File: src/rtl/pool_ctrl.sv
// pool_ctrl: 2x2 / stride-2 signed max pooling over the conv output feature map.
// Reads four psums per window from OFMAP_BASE, writes one max per window to POOL_BASE.
// Optional build macro POOL_RELU_EN: clamp negative pooled results to zero on write.
//
// Ports
//   clk, srst      clock (rising edge), synchronous active-high reset
//   enable         start pulse, only honoured in IDLE
//   num_chnl       channel count (1..16), latched at start
//   ofmap_height   ofmap rows (0..28), latched at start
//   ofmap_width    ofmap cols (0..28), latched at start
//   data_in        DRAM read data, valid one cycle after addr_in
//   addr_in        DRAM read address
//   dram_en_rd     DRAM read enable
//   addr_out       DRAM write address
//   data_out       DRAM write data (combinational from data_in during WR)
//   dram_en_wr     DRAM write enable
//   done           one-cycle completion pulse
module pool_ctrl #(
  parameter int unsigned DATA_WIDTH = 32,
  parameter int unsigned ADDR_WIDTH = 18,
  parameter logic [ADDR_WIDTH-1:0] OFMAP_BASE = ADDR_WIDTH'(131072),
  parameter logic [ADDR_WIDTH-1:0] POOL_BASE  = ADDR_WIDTH'(196608)
) (
  input  logic                  clk,
  input  logic                  srst,
  input  logic                  enable,
  input  logic [4:0]            num_chnl,
  input  logic [5:0]            ofmap_height,
  input  logic [5:0]            ofmap_width,
  input  logic [DATA_WIDTH-1:0] data_in,
  output logic [ADDR_WIDTH-1:0] addr_in,
  output logic                  dram_en_rd,
  output logic [ADDR_WIDTH-1:0] addr_out,
  output logic [DATA_WIDTH-1:0] data_out,
  output logic                  dram_en_wr,
  output logic                  done
);

  typedef enum logic [6:0] {
    IDLE = 7'b0000001,
    RD0  = 7'b0000010,
    RD1  = 7'b0000100,
    RD2  = 7'b0001000,
    RD3  = 7'b0010000,
    WR   = 7'b0100000,
    DONE = 7'b1000000
  } state_t;

  state_t                  state_q, nxt;
  logic [3:0]              c_q, c_n;
  logic [3:0]              py_q, py_n;
  logic [3:0]              px_q, px_n;
  logic [4:0]              nch_q, ph_q, pw_q;
  logic [DATA_WIDTH-1:0]   run_max_q;
  logic [DATA_WIDTH-1:0]   max_c;
  logic                    latch_dims;
  logic                    rd_en_n, wr_en_n, done_n;
  logic [ADDR_WIDTH-1:0]   rd_addr_n, wr_addr_n;
  logic                    px_last, py_last, c_last;
  logic                    row_bit, col_bit;

  function automatic logic [DATA_WIDTH-1:0] smax(input logic [DATA_WIDTH-1:0] a,
                                                 input logic [DATA_WIDTH-1:0] b);
    return ($signed(a) > $signed(b)) ? a : b;
  endfunction

  // Next state, next counters and next values of the registered DRAM controls.
  always_comb begin
    nxt        = state_q;
    c_n        = c_q;
    py_n       = py_q;
    px_n       = px_q;
    latch_dims = 1'b0;
    px_last    = (5'(px_q) == pw_q - 5'd1);
    py_last    = (5'(py_q) == ph_q - 5'd1);
    c_last     = (5'(c_q) == nch_q - 5'd1);

    case (state_q)
      IDLE: begin
        c_n  = 4'd0;
        py_n = 4'd0;
        px_n = 4'd0;
        if (enable) begin
          latch_dims = 1'b1;
          // Fewer than 2 rows/cols means no complete window.
          if (num_chnl == 5'd0 || ofmap_width < 6'd2 || ofmap_height < 6'd2) nxt = DONE;
          else                                                              nxt = RD0;
        end
      end
      RD0: nxt = RD1;
      RD1: nxt = RD2;
      RD2: nxt = RD3;
      RD3: nxt = WR;
      WR: begin
        if (px_last) begin
          px_n = 4'd0;
          if (py_last) begin
            py_n = 4'd0;
            c_n  = c_q + 4'd1;
          end else begin
            py_n = py_q + 4'd1;
          end
        end else begin
          px_n = px_q + 4'd1;
        end
        nxt = (px_last && py_last && c_last) ? DONE : RD0;
      end
      DONE: begin
        c_n  = 4'd0;
        py_n = 4'd0;
        px_n = 4'd0;
        nxt  = IDLE;
      end
      default: nxt = IDLE;
    endcase

    // Registered outputs are computed from the next state so they line up with it.
    row_bit   = (nxt == RD2) || (nxt == RD3);
    col_bit   = (nxt == RD1) || (nxt == RD3);
    rd_en_n   = (nxt == RD0) || (nxt == RD1) || (nxt == RD2) || (nxt == RD3);
    wr_en_n   = (nxt == WR);
    done_n    = (nxt == DONE);
    rd_addr_n = '0;
    wr_addr_n = '0;
    if (rd_en_n) rd_addr_n = OFMAP_BASE + ADDR_WIDTH'({c_n, py_n, row_bit, px_n, col_bit});
    if (wr_en_n) wr_addr_n = POOL_BASE + ADDR_WIDTH'({c_n, 1'b0, py_n, 1'b0, px_n});
  end

  // State, counters, latched dimensions, running max and DRAM control registers.
  always_ff @(posedge clk) begin
    if (srst) begin
      state_q    <= IDLE;
      c_q        <= '0;
      py_q       <= '0;
      px_q       <= '0;
      nch_q      <= '0;
      ph_q       <= '0;
      pw_q       <= '0;
      run_max_q  <= '0;
      addr_in    <= '0;
      dram_en_rd <= 1'b0;
      addr_out   <= '0;
      dram_en_wr <= 1'b0;
      done       <= 1'b0;
    end else begin
      state_q    <= nxt;
      c_q        <= c_n;
      py_q       <= py_n;
      px_q       <= px_n;
      addr_in    <= rd_addr_n;
      dram_en_rd <= rd_en_n;
      addr_out   <= wr_addr_n;
      dram_en_wr <= wr_en_n;
      done       <= done_n;
      if (latch_dims) begin
        nch_q <= num_chnl;
        ph_q  <= ofmap_height[5:1];
        pw_q  <= ofmap_width[5:1];
      end
      // data_in in RD1 carries the RD0 word, in RD2/RD3 the RD1/RD2 words.
      if (state_q == RD1)                        run_max_q <= data_in;
      else if (state_q == RD2 || state_q == RD3) run_max_q <= smax(run_max_q, data_in);
    end
  end

  // Write data folds in the RD3 word, which only arrives during WR.
  always_comb begin
    max_c    = smax(run_max_q, data_in);
    data_out = '0;
    if (state_q == WR) begin
`ifdef POOL_RELU_EN
      data_out = max_c[DATA_WIDTH-1] ? '0 : max_c;
`else
      data_out = max_c;
`endif
    end
  end

endmodule
File: config.mk
export PLATFORM = asap7
export DESIGN_NAME = pool_ctrl
export DESIGN_NICKNAME = d
export VERILOG_FILES = /design/src/rtl/pool_ctrl.sv
export SDC_FILE = /design/constraint.sdc
export NUM_CORES = 1
export LEC_CHECK = 0
export BUFFER_PORTS_ARGS = -buffer_cell BUFx2_ASAP7_75t_R
export CORE_MARGIN = 1
export CORE_UTILIZATION = 55
export CORNER = TC
export CTS_CLUSTER_SIZE = 30
export DETAILED_ROUTE_END_ITERATION = 7
export PLACE_DENSITY_LB_ADDON = 0.12
export SLEW_MARGIN = 20
export SYNTH_ARGS = -nofsm -noshare
export SYNTH_HDL_FRONTEND = slang
export SYNTH_SLANG_ARGS = --single-unit
File: constraint.sdc
# times in ps, capacitances in fF
create_clock -name clk -period 620 [get_ports clk]
set_input_delay 124 -clock clk [delete_from_list [all_inputs] [get_ports clk]]
set_output_delay 124 -clock clk [all_outputs]
set_load 2 [all_outputs]
# Yosys cells after proc, flatten, opt, wreduce, memory -nomap -nowiden
# Index checks and enable logic that the tools add are counted.
[word_totals] regBits=105 input_bits=52 word_cells=75
[op_classes] n_addsub=8 magnitude_cmp=3 eq_ne=16 muxes=18 bitwise=2 reduce_logical=15
[op_table] op="$mux W32" n=4
[op_table] op="$pmux W7 S6" n=1
[op_table] op="$gt A32 B32 Y1" n=1
[op_table] op="$pmux W4 S2" n=3
[op_table] op="$mux W7" n=3
[op_table] op="$mux W4" n=5
[op_table] op="$add A17 B15 Y18 const A" n=1
[op_table] op="$add A18 B14 Y18 const A" n=1
[op_table] op="$eq A4 B5 Y1" n=3
[op_table] op="$sub A5 B1 Y5 const B" n=3
[op_table] op="$eq A7 B2 Y1 const B" n=2
[op_table] op="$eq A7 B3 Y1 const B" n=2
[op_table] op="$eq A7 B4 Y1 const B" n=2
[op_table] op="$eq A7 B5 Y1 const B" n=2
[op_table] op="$eq A7 B6 Y1 const B" n=2
[op_table] op="$eq A7 B7 Y1 const B" n=2
[op_table] op="$add A4 B1 Y4 const B" n=3
[op_table] op="$lt A6 B2 Y1 const B" n=2
[op_table] op="$logic_or A1 B1 Y1" n=8
[op_table] op="$eq A7 B1 Y1 const B" n=1
[op_table] op="$reduce_or A2 Y1" n=3
[op_table] op="$logic_not A5 Y1" n=1
[op_table] op="$logic_and A1 B1 Y1" n=2
[op_table] op="$mux W1" n=2
[op_table] op="other kinds (2)" n=3

# Longest topological paths before layout
# Gate-level depths: netlist (run 1).
[depth] depth_word=12 depth_mapped=10 ltp_nobuf=8

# Worst setup path after synthesis (run 1)
# OpenSTA, ideal clock, no wires.
[synth_timing] kind="input to output" startpoint="in data_in[6]" endpoint="out data_out[18]" arrival_ps=397.9 t_required_ps=496.0 setup_slack_ps=98.1 stages=9 n_path_buf=1 cell_sequence="XNOR2x1 -> OR5x1 -> OR5x1 -> OR4x1 -> OA21x2 -> OAI21x1 -> BUFx2 -> NOR2x1 -> OA21x2"
[synth_between] elab_chain_cells=3
[synth_lines] element="start, declared" line_no="30" rtl="input logic [DATA_WIDTH-1:0] data_in,"
[synth_lines] element="$gt A32 B32 Y1" line_no="64" rtl="return ($signed(a) > $signed(b)) ? a : b;"
[synth_lines] element="$mux W32" line_no="64"
[synth_lines] element="$mux W32" line_no="170" rtl="if (state_q == WR) begin"
[synth_lines] element="end, declared" line_no="34" rtl="output logic [DATA_WIDTH-1:0] data_out,"
# No other way between the ends.

# Worst setup path after layout (run 1)
[layout_timing] startpoint="reg run_max_q[6]" endpoint="out data_out[3]"
[layout_between] elab_chain_cells=3
[layout_lines] element="start, declared" line_no="54" rtl="logic [DATA_WIDTH-1:0] run_max_q;"
[layout_lines] element="start signal, assigned" line_no="161" rtl="if (state_q == RD1) run_max_q <= data_in;"
[layout_lines] element="start signal, assigned" line_no="162" rtl="else if (state_q == RD2 || state_q == RD3) run_max_q <= smax(run_max_q, data_in);"
[layout_lines] element="$gt A32 B32 Y1" line_no="64"
[layout_lines] element="$mux W32" line_no="64"
[layout_lines] element="$mux W32" line_no="170"
# No other way between the ends.

==> impl_summary.log, run 1 <==
[metrics] outcome: finished, final reports clean
[metrics] port buffer count: 113
[metrics] max_slew headroom: 0.2361
[metrics] Synth Instances: between 600 and 700
[metrics] VDD IR max: 0.001415 V
[metrics] final hold slack: about 70 ps
[metrics] Clock Root Buffer: BUFx4
[metrics] busiest layer in global routing: M2
[metrics] aggregate routed wire length: 1657 µm
[metrics] Max-cap violations: 0
[metrics] Setup Fix Bufs, Post-CTS: 0
[metrics] number of endpoints failing setup at the final stage: 0
[metrics] setup ws final: roughly 24 ps
[metrics] Die ar.: 207.1 µm²
[metrics] Max Root-Sink Buffers: 2
[metrics] dpl ws: 32.37 ps
[metrics] max incr delay on CP: ~75 ps
[metrics] Req. time, crit path: 496 ps
[metrics] starting utilization of the core area: 0.5645
[metrics] Cell Area, Synth: 84.45 µm²
[metrics] CP Cell Sequence: XNOR2x1, OR5x1, OR5x1, OR4x1, OA21x2, OAI21x1, BUFx6f, AND2x2, OA21x2, BUFx2
[metrics] clock latency of the later-clocked register in the worst-skew pair: roughly 70 ps
[metrics] detailed-route vias per instance: 7.128
[metrics] unrepaired setup endpoints after global routing: false
[metrics] setup slack on the worst flop-to-flop path: about 120 ps
[metrics] core region area: 149.6 µm²
[metrics] highest-count cells in the layout ignoring fill and taps: BUFx2, DFFHQNx1, NOR2x1
[metrics] share of the clock period used by the worst path after layout: 0.9611
[metrics] number of buffers created by CTS: 9
[metrics] largest delay contributor family on the critical path: simple AND/OR/NAND/NOR gates
[metrics] Worst Setup Start Kind: register
[metrics] critical path depth in cells: 10
[metrics] horizontal extent of the die: 14.39 µm
[metrics] clk_skew: 6.373 ps
[metrics] type of destination of the critical path: output port
[metrics] slew at the pin with the worst max-slew slack: about 240 ps
[metrics] highest achievable clock rate: 1678 MHz
[metrics] Total Negative Setup Slacks: 0 ps
[metrics] number of DRC markers in iteration 0: 144
[metrics] M2 GRT Util: 0.2366
[metrics] Worst R2R Start: run_max_q[14]$_SDFFE_PP0P_
[metrics] Fin. Hold Viols: 0
[metrics] Min-Delay Path Class: reg2reg
[metrics] count of fill cells added during filler insertion: a little over 800
[metrics] largest net degree at the start of global routing: 56
[metrics] global route total overflow: 0
[metrics] maximum fanout encountered on the critical timing path: 39
[metrics] most common cell after layout, fill and taps aside: BUFx2
[metrics] number of unique standard cell types used by synthesis: 40
[metrics] DIE HEIGHT: 14.39 µm
[metrics] total track usage: 0.09685
[metrics] average footprint of a synthesized cell: 0.1215 µm²
[metrics] fraction of the yosys area taken by sequential cells: 0.3280
[metrics] crit path launch: run_max_q[6]$_SDFFE_PP0P_
[metrics] cell with the largest stage delay on the worst path: DFFHQNx1
[metrics] reg2reg end: run_max_q[3]$_SDFFE_PP0P_
[metrics] via count: 6244
[metrics] data arrival time at the worst-slack endpoint: 472 ps
[metrics] drt first pass iters: 4
[metrics] hold buffer count at cts: 0
[metrics] total number of placement rows: 45
[metrics] vias in the first global route: approximately 5900
[metrics] total of cells resized after clock tree synthesis: 0
[metrics] Top-Level Pins: 123
[metrics] class of the most critical setup path: reg2out
[metrics] routed length per instance: between 1.5 and 2 µm
[metrics] CTS tree: built
[metrics] Final nets: 833
[metrics] path depth of the worst reg2reg path: 8
[metrics] power density over cell area: 3805 mW/mm²
[metrics] capture point of the critical path: data_out[3]
[metrics] area overhead of the layout relative to synthesis: 11.97%
[metrics] fraction of registers with async set/reset: 0
[metrics] Final Max Tran Viols: 0
[metrics] routing usage on M3: 0.1757
[metrics] prevailing post-synth register cell: DFFHQNx1
[metrics] number of flip-flops and latches in the synthesized netlist: 95
[metrics] count of antenna diodes in the layout: 0
[metrics] CTS clock-pin slew for the worst setup and hold paths: between 30 and 40 ps
[metrics] Leakage: 88.05 nW
[metrics] Final GP Congestion: around 0.57
[metrics] sum of buffers and inverters on the critical path: 2
[metrics] minimum clock period after layout: 595.9 ps
[metrics] first-pass GRT wire length: 2672 µm
[metrics] remaining routing DRC violations: 0
[metrics] CTS Sinks: 95
[metrics] antenna-violating nets left: 0
[metrics] M4 Use GR: 0.03524
[metrics] number of H-tree levels: 3
[metrics] share of final-layout standard cells stronger than drive strength 1: 0.4249
[metrics] Yosys warnings: 1
[metrics] detailed placement HPWL: 1199 µm
-- synthesized netlist by cell type, types with 2 or more instances --
| library cell | n | area share |
|---|---|---|
| OA22x2 | 4 | 0.0069 |
| NOR2x1 | 89 | 0.092 |
| BUFx3 | 7 | 0.0073 |
| OR5x1 | 9 | 0.012 |
| BUFx6f | 6 | 0.010 |
| DFFHQNx1 | 95 | 0.33 |
| MAJx2 | 5 | 0.0078 |
| XNOR2x2 | 13 | 0.025 |
| OR2x2 | 16 | 0.017 |
| OA211x2 | 24 | 0.033 |
| BUFx2 | 36 | 0.031 |
| AOI21x1 | 8 | 0.011 |
| OR4x1 | 6 | 0.0073 |
| OAI22x1 | 3 | 0.0052 |
| AND3x1 | 20 | 0.021 |
| AOI211x1 | 4 | 0.0083 |
| XOR2x2 | 10 | 0.019 |
| NAND2x1 | 24 | 0.025 |
| AO22x1 | 4 | 0.0062 |
| AND2x2 | 49 | 0.051 |
| AO21x1 | 30 | 0.031 |
| NOR3x1 | 4 | 0.0076 |
| AND4x1 | 37 | 0.045 |
| OR3x1 | 20 | 0.021 |
| AND5x1 | 3 | 0.0041 |
| OAI21x1 | 11 | 0.015 |
| XNOR2x1 | 4 | 0.0083 |
| INVx1 | 69 | 0.036 |
| AO21x2 | 30 | 0.036 |
| OA21x2 | 43 | 0.052 |
| NAND3x1 | 2 | 0.0038 |
| AO221x1 | 2 | 0.0035 |
-- stage by stage --
stage          cells  area [µm²]  total power, mW    util
6_report         876       94.55           0.3598  0.6321
4_1_cts          876       94.55           0.3607  0.6321
3_3_place_gp     860       91.96           0.2522  0.6147
5_1_grt          876       94.55           0.3688  0.6321
2_1_floorplan    701       84.71           0.2427       -
3_5_place_dp     860       91.96           0.2532  0.6147
-- flip-flops by register name, indices dropped and copies added, names as in the netlist, 4 cells and up --
| register | cells |
|---|---|
| addr_out | 13 |
| addr_in | 15 |
| run_max_q | 32 |
| ph_q | 5 |
| c_q | 4 |
| px_q | 4 |
| py_q | 4 |
| nch_q | 5 |
| pw_q | 5 |
| state_q | 6 |
-- logic make-up after synthesis --
logic type | Yosys count | share of synthesized area
simple gates | 281 | 0.3087
compound gates | 166 | 0.2160
buf+inv | 119 | 0.08529
flops | 95 | 0.3280
xor+xnor | 27 | 0.05197
fa+ha+maj | 6 | 0.009496
other cells | 1 | 0.0005180
-- worst min path at each step --
stage	startpoint	end	slack [ps]	depth (start not counted)
floorplan	state_q[1]$_SDFF_PP0_	addr_in[5]$_SDFF_PP0_	65	1
detailed placement	state_q[1]$_SDFF_PP0_	addr_in[5]$_SDFF_PP0_	70	1
CTS	state_q[1]$_SDFF_PP0_	addr_in[5]$_SDFF_PP0_	69	1
global placement	state_q[1]$_SDFF_PP0_	addr_in[5]$_SDFF_PP0_	73	1
global route	state_q[1]$_SDFF_PP0_	addr_in[5]$_SDFF_PP0_	73	1
finish	state_q[1]$_SDFF_PP0_	addr_in[5]$_SDFF_PP0_	72	1
-- report_power, final --
part	internal, mW	switching [mW]	leakage, nW
clock network	0.0366	0.0780	2.37
registers	0.185	0.00397	20.9
logic	0.0252	0.0311	64.8
-- cell type report --
class	instances	area [µm²]	share of cell area
multi-input cells	480	49.50	0.5235
flip-flops and latches	95	27.70	0.2930
repair buffers	118	8.733	0.09237
inverters	70	3.091	0.03269
well taps	90	2.624	0.02776
clock inverters	7	1.677	0.01773
clock buffers	9	0.9185	0.009715
tie cells	7	0.3062	0.003238
-- per-layer routing --
| layer | up-vias | wire length (µm) |
|---|---|---|
| M7 | - | 0 |
| M1 | 2513 | - |
| M3 | 362 | 732 |
| M2 | 3308 | 701 |
| M6 | 0 | 0 |
| M4 | 61 | 175 |
| M5 | 0 | 48 |
Note: power is estimated with default switching activity, not from simulation.
==> run 2, diff against run 1 <==
--- a/config.mk
+++ b/config.mk
@@ -6,8 +6,10 @@
 export NUM_CORES = 1
 export LEC_CHECK = 0
 export BUFFER_PORTS_ARGS = -buffer_cell BUFx2_ASAP7_75t_R
+export CELL_PAD_IN_SITES_DETAIL_PLACEMENT = 0
+export CELL_PAD_IN_SITES_GLOBAL_PLACEMENT = 1
 export CORE_MARGIN = 1
-export CORE_UTILIZATION = 55
+export CORE_UTILIZATION = 44
 export CORNER = TC
 export CTS_CLUSTER_SIZE = 30
 export DETAILED_ROUTE_END_ITERATION = 7
==> run 2 against run 1 <==
Effect of this change:
- setup slack worse by 7.8 ps
- sequential share of layout area is 0.21 points lower
- final cell count up 1.6%
- cell area increased by 0.71%
- die area up 21%
- clock power down 6%
- routed wire length grew 6.0%
- clock skew grew 0.16 ps
- utilization fell by 13 points
- total power fell by 1.7%
- critical path depth did not move
- highest routed layer unchanged
==> impl_summary.log, run 2 (synthesized netlist as in run 1, its figures left out) <==
[metrics] outcome: finished, final reports clean
[metrics] first-pass GRT wire length: 2742 µm
[metrics] power density over cell area: 3715 mW/mm²
[metrics] highest-count cells in the layout ignoring fill and taps: BUFx2, DFFHQNx1, NOR2x1
[metrics] global route total overflow: 0
[metrics] total track usage: 0.08448
[metrics] post-route insts no fill: 890
[metrics] Die ar.: ~250 µm²
[metrics] antenna-violating nets left: 0
[metrics] detailed placement HPWL: between 1000 and 1500 µm
[metrics] data arrival time at the worst-slack endpoint: 480 ps
[metrics] starting utilization of the core area: 0.4436
[metrics] type of destination of the critical path: output port
[metrics] Leakage: 88.29 nW
[metrics] detailed-route vias per instance: 6.909
[metrics] Layout Cell Area excl Fill: between 90 and 100 µm²
[metrics] dpl ws: ~31 ps
[metrics] total of cells resized after clock tree synthesis: 0
[metrics] number of DRC markers in iteration 0: 138
[metrics] slew at the pin with the worst max-slew slack: 149.8 ps
[metrics] class of the most critical setup path: reg2out
[metrics] number of endpoints failing setup at the final stage: 0
[metrics] Final nets: 835
[metrics] Min-Delay Path Class: reg2reg
[metrics] number of H-tree levels: 3
[metrics] CTS Sinks: 95
[metrics] routed length per instance: a little under 2 µm
[metrics] Top-Level Pins: 123
[metrics] Req. time, crit path: 496 ps
[metrics] Largest register FFs: 32
[metrics] count of antenna diodes in the layout: 0
[metrics] clk_skew: 6.531 ps
[metrics] number of instances in the placed design: 872
[metrics] maximum fanout encountered on the critical timing path: 38
[metrics] share of the clock period used by the worst path after layout: 0.9737
[metrics] Clock Root Buffer: BUFx4
[metrics] aggregate routed wire length: 1757 µm
[metrics] Worst Setup Start Kind: register
[metrics] number of buffers created by CTS: 9
[metrics] highest achievable clock rate: about 1700 MHz
[metrics] port buffer count: ~110
[metrics] registers with the highest flip-flop counts: run_max_q x32, addr_in x15, addr_out x13
[metrics] fraction of the core area covered by cells at the end of the flow: 0.5002
[metrics] Pwr Total: 0.3538 mW
[metrics] minimum clock period after layout: 603.7 ps
[metrics] share of final-layout standard cells stronger than drive strength 1: 0.4264
[metrics] core region area: 190.4 µm²
[metrics] area overhead of the layout relative to synthesis: 12.76%
[metrics] Final GP Congestion: approximately 0.55
[metrics] Max Root-Sink Buffers: 2
[metrics] CTS tree: built
[metrics] total number of placement rows: 51
[metrics] Fin. Hold Viols: 0
[metrics] Setup Fix Bufs, Post-CTS: 0
[metrics] CTS clock-pin slew for the worst setup and hold paths: 32 ps
[metrics] Max-cap violations: 0
[metrics] setup ws final: 16.30 ps
[metrics] unrepaired setup endpoints after global routing: false
[metrics] horizontal extent of the die: 15.85 µm
[metrics] VDD IR max: 0.001315 V
[metrics] largest net degree at the start of global routing: 56
[metrics] remaining routing DRC violations: 0
[metrics] vias in the first global route: 5671
[metrics] DIE HEIGHT: approximately 16 µm
[metrics] max_slew headroom: 0.5319
[metrics] via count: 6149
[metrics] Final Max Tran Viols: 0
[metrics] final hold slack: 71.64 ps
[metrics] largest reg by FF count: run_max_q
[metrics] most common cell after layout, fill and taps aside: BUFx2
[metrics] Total Negative Setup Slacks: 0 ps
[metrics] clock latency of the later-clocked register in the worst-skew pair: 69 ps
[metrics] drt first pass iters: 4
[metrics] hold buffer count at cts: 0
[metrics] placed cell areas: 92.36 µm²
## run 2: path summary, 6_finish.rpt
path	startpoint	end	slack (ps)	cells after the start
max	run_max_q[6]$_SDFFE_PP0P_	data_out[5]	16	10
min	state_q[1]$_SDFF_PP0_	addr_in[5]$_SDFF_PP0_	72	1
max reg2reg	run_max_q[6]$_SDFFE_PP0P_	run_max_q[15]$_SDFFE_PP0P_	180	9
min reg2reg	state_q[1]$_SDFF_PP0_	addr_in[5]$_SDFF_PP0_	72	1
## run 2: where the power goes
| group | internal, mW | switching [mW] | total (mW) |
|---|---|---|---|
| Sequential | 0.185 | 0.00400 | 0.189 |
| Combinational | 0.0258 | 0.0313 | 0.0572 |
| Clock | 0.0367 | 0.0710 | 0.108 |
| Total | 0.247 | 0.106 | 0.354 |
## run 2: cell type report
cell class | instances | area (µm²)
fillers | 1058 | 95.13
multi-input cells | 480 | 49.50
flip-flops and latches | 95 | 27.70
repair buffers | 120 | 9.083
inverters | 70 | 3.091
well taps | 102 | 2.974
clock inverters | 6 | 1.531
clock buffers | 10 | 1.035
tie cells | 7 | 0.3062
## run 2: layer usage
| layer | vias to the layer above | routed length, µm | global-route usage |
|---|---|---|---|
| M3 | 305 | 738 | 0.1451 |
| M7 | - | 0 | 0 |
| M1 | 2519 | - | - |
| M4 | 71 | 143 | 0.02830 |
| M2 | 3254 | 813 | 0.2199 |
| M6 | 0 | 0 | 0 |
| M5 | 0 | 62 | 0.02280 |
## run 2: worst max-delay path, cell delays in order (launching register included)
cell	delay, ps
DFFHQNx1	74
XNOR2x1	33
OR5x1	50
OR5x1	46
OR4x1	42
OA21x2	21
OAI21x1	12
BUFx6f	36
AND2x2	35
OA21x2	20
BUFx2	21
==> run 3, diff against run 2 <==
--- a/config.mk
+++ b/config.mk
@@ -5,14 +5,16 @@
 export SDC_FILE = /design/constraint.sdc
 export NUM_CORES = 1
 export LEC_CHECK = 0
+export ABC_AREA = 1
 export BUFFER_PORTS_ARGS = -buffer_cell BUFx2_ASAP7_75t_R
 export CELL_PAD_IN_SITES_DETAIL_PLACEMENT = 0
 export CELL_PAD_IN_SITES_GLOBAL_PLACEMENT = 1
 export CORE_MARGIN = 1
-export CORE_UTILIZATION = 44
+export CORE_UTILIZATION = 45
 export CORNER = TC
 export CTS_CLUSTER_SIZE = 30
 export DETAILED_ROUTE_END_ITERATION = 7
+export MAX_ROUTING_LAYER = M5
 export PLACE_DENSITY_LB_ADDON = 0.12
 export SLEW_MARGIN = 20
 export SYNTH_ARGS = -nofsm -noshare
==> run 3 against run 2 <==
Effect of this change:
- fmax up 8.4%
- sequential power about the same
- synthesized cell count up 35%
- die area up 22%
- worst hold slack better by 1.3 ps
- clock skew down 0.084 ps
- non-clock buffer count up 3
- register-to-register slack better by 13 ps
- combinational power up 61%
- total power up 12%
- setup slack better by 47 ps
- critical endpoint is now data_out[29]
- highest routed layer unchanged
==> impl_summary.log, run 3 <==
[metrics] VDD IR max: 0.001219 V
[metrics] clock group share of total power: 0.284
[metrics] Max-cap violations: 0
[metrics] path depth of the worst reg2reg path: 8
[metrics] count of fill cells added during filler insertion: ~1400
[metrics] horizontal extent of the die: 17.52 µm
[metrics] first-pass GRT wire length: 3339 µm
[metrics] data arrival time at the worst-slack endpoint: 433 ps
[metrics] Worst R2R Start: state_q[2]$_SDFF_PP0_
[metrics] biggest area consumer among synthesized cells: DFFHQNx1
[metrics] CP Cell Sequence: BUFx2, XOR2x2, NAND2x2, INVx1, NAND2x1, NOR2x1, NAND2x2, AOI21x1, OAI21x1, BUFx6f, NAND2x1, NAND2x1, AND2x2, BUFx2
[metrics] net switching component of the power: around 0.14 mW
[metrics] number of DRC markers in iteration 0: between 60 and 70
[metrics] type of destination of the critical path: output port
[metrics] Fin. Hold Viols: 0
[metrics] fraction of registers with async set/reset: 0
[metrics] worst hold path endpoint: addr_out[3]$_SDFF_PP0_
[metrics] detailed-route vias per instance: 6.355
[metrics] DIE HEIGHT: 17.52 µm
[metrics] number of flip-flops and latches in the synthesized netlist: 95
[metrics] fraction of the yosys area taken by sequential cells: 0.2556
[metrics] highest-count cells in the layout ignoring fill and taps: NAND2x1, INVx1, BUFx2
[metrics] via count: 7245
[metrics] Synth Instances: around 940
[metrics] Worst Setup Start Kind: primary input
[metrics] total number of placement rows: 57
[metrics] post-route insts no fill: 1140
[metrics] largest delay contributor family on the critical path: simple AND/OR/NAND/NOR gates
[metrics] max_slew headroom: 0.3085
[metrics] dpl ws: 64.16 ps
[metrics] Req. time, crit path: 496 ps
[metrics] Top-Level Pins: about 120
[metrics] Commonest cells post-synth: NAND2x1, INVx1, DFFHQNx1
[metrics] final hold slack: 72.93 ps
[metrics] Total Negative Setup Slacks: 0 ps
[metrics] Leakage: around 110 nW
[metrics] routed length per instance: approximately 1.8 µm
[metrics] Final nets: 1073
[metrics] setup slack on the worst flop-to-flop path: ~190 ps
[metrics] average footprint of a synthesized cell: 0.1159 µm²
[metrics] clk_skew: 6.446 ps
[metrics] most common cell after layout, fill and taps aside: NAND2x1
[metrics] Largest register FFs: 32
[metrics] reg2reg end: addr_in[4]$_SDFF_PP0_
[metrics] drt first pass iters: 3
[metrics] area of the multi-input gates: 69.47 µm²
[metrics] class of the most critical setup path: in2out
[metrics] placed cell areas: 116.1 µm²
[metrics] sum of buffers and inverters on the critical path: 4
[metrics] total track usage: 0.1100
[metrics] prevailing post-synth register cell: DFFHQNx1
[metrics] Pwr Total: 0.3974 mW
[metrics] aggregate routed wire length: about 2100 µm
[metrics] highest achievable clock rate: 1795 MHz
[metrics] share of the synthesized area in the top cell type: 0.2556
[metrics] Yosys warnings: 1
[metrics] slew at the pin with the worst max-slew slack: 221.3 ps
[metrics] count of antenna diodes in the layout: 0
[metrics] share of power burned in registers: 0.484
[metrics] hold buffer count at cts: 0
[metrics] most frequent cell on the critical path: NAND2x1
[metrics] number of instances in the placed design: 1124
[metrics] vias in the first global route: a little under 7000
[metrics] detailed placement HPWL: 1559 µm
[metrics] antenna-violating nets left: 0
[metrics] Worst Hold Path Cells: 2
[metrics] CTS clock-pin slew for the worst setup and hold paths: 35 ps
[metrics] Seq. cell area: about 28 µm²
[metrics] fraction of the core area covered by cells at the end of the flow: 0.4994
[metrics] largest reg by FF count: run_max_q
[metrics] Cell Area, Synth: 108.4 µm²
[metrics] remaining routing DRC violations: 0
[metrics] registers with the highest flip-flop counts: run_max_q x32, addr_in x15, addr_out x13
[metrics] Layout Cell Area excl Fill: approximately 120 µm²
[metrics] power density over cell area: between 3000 and 4000 mW/mm²
[metrics] cell-internal power: 0.2591 mW
[metrics] start point of the worst min-delay path: px_q[3]$_SDFF_PP0_
[metrics] Clock Root Buffer: BUFx4
[metrics] CTS Sinks: 95
[metrics] number of endpoints failing setup at the final stage: 0
[metrics] Final GP Congestion: 0.5979
[metrics] minimum clock period after layout: 557.1 ps
[metrics] Final Max Tran Viols: 0
[metrics] number of H-tree levels: 3
[metrics] most numerous cell in the Yosys netlist: NAND2x1
[metrics] Setup Fix Bufs, Post-CTS: 0
[metrics] share of final-layout standard cells stronger than drive strength 1: 0.3421
[metrics] maximum fanout encountered on the critical timing path: 24
[metrics] area overhead of the layout relative to synthesis: 9.538%
[metrics] setup ws final: 62.94 ps
[metrics] number of unique standard cell types used by synthesis: 38
[metrics] largest net degree at the start of global routing: 36
[metrics] starting utilization of the core area: 0.4560
[metrics] clock latency of the later-clocked register in the worst-skew pair: 70 ps
[metrics] unrepaired setup endpoints after global routing: false
[metrics] share of the clock period used by the worst path after layout: 0.8985
[metrics] global route total overflow: 0
[metrics] fraction of power spent switching nets: 0.3476
[metrics] total of cells resized after clock tree synthesis: 0
[metrics] CTS tree: built
[metrics] Min-Delay Path Class: reg2reg
[metrics] cell with the largest stage delay on the worst path: BUFx6f
[metrics] core region area: 237.7 µm²
[metrics] number of buffers created by CTS: 9
[metrics] top cells by area in the synthesized netlist: DFFHQNx1, NAND2x1, AOI21x1
[metrics] outcome: finished, final reports clean
[metrics] Die ar.: 306.9 µm²
[metrics] max incr delay on CP: 40 ps
[metrics] Max Root-Sink Buffers: 2
[metrics] logic gate share of total power: 0.232
[metrics] port buffer count: 113
[run 3: power by group through the flow]
| stage | clock network [mW] | logic (mW) | registers [mW] |
|---|---|---|---|
| after floorplan | 0 | 0.0821 | 0.199 |
| after global placement | 0 | 0.0923 | 0.200 |
| after detailed placement | 0 | 0.0926 | 0.200 |
| after CTS | 0.116 | 0.0928 | 0.192 |
| after global routing | 0.120 | 0.0973 | 0.193 |
| final | 0.113 | 0.0922 | 0.192 |
[run 3: logic make-up after synthesis]
kind of cell | after synthesis | share of synthesized area
and+or+nand+nor | 369 | 0.3284
AOI/OAI and AO/OA | 221 | 0.2284
adders and majority gates | 7 | 0.008476
xor gates and xnor gates | 51 | 0.07574
buffers and inverters | 191 | 0.1029
other | 1 | 0.0004036
DFF | 95 | 0.2556
[run 3: worst reg2reg max path, stage by stage (launching register included)]
cell      delay, ps
DFFHQNx1         69
AND4x1           44
AND4x1           60
BUFx3            58
OAI21x1          29
NAND2x1          24
OAI21x1          77
INVx2            33
AND2x2           25
[run 3: final cells by class]
type                            instances  area share
Sequential cell                        95      0.2334
Tie cell                                7    0.002579
Clock buffer                            9    0.007738
Multi-Input combinational cell        648      0.5852
Tap cell                              114     0.02800
Timing Repair Buffer                  123     0.07775
Clock inverter                          7     0.01400
Inverter                              137     0.05134
[run 3: routing by layer]
| metal | GRT usage | up-vias | routed length [µm] |
|---|---|---|---|
| M2 | 0.2214 | 3842 | 1020 |
| M3 | 0.1512 | 248 | 888 |
| M1 | - | 3081 | - |
| M6 | - | 0 | 0 |
| M5 | 0.02005 | 0 | 63 |
| M7 | - | - | 0 |
| M4 | 0.02156 | 74 | 118 |
[run 3: how the worst max path moves through the flow]
stage,start,to,slack (ps),cells after the start
2_1_floorplan,data_in[6],data_out[11],123,12
3_3_place_gp,data_in[22],data_out[29],64,14
3_5_place_dp,data_in[22],data_out[29],64,14
4_1_cts,data_in[22],data_out[29],64,14
5_1_grt,run_max_q[30]$_SDFFE_PP0P_,data_out[29],43,12
6_report,data_in[22],data_out[29],63,14
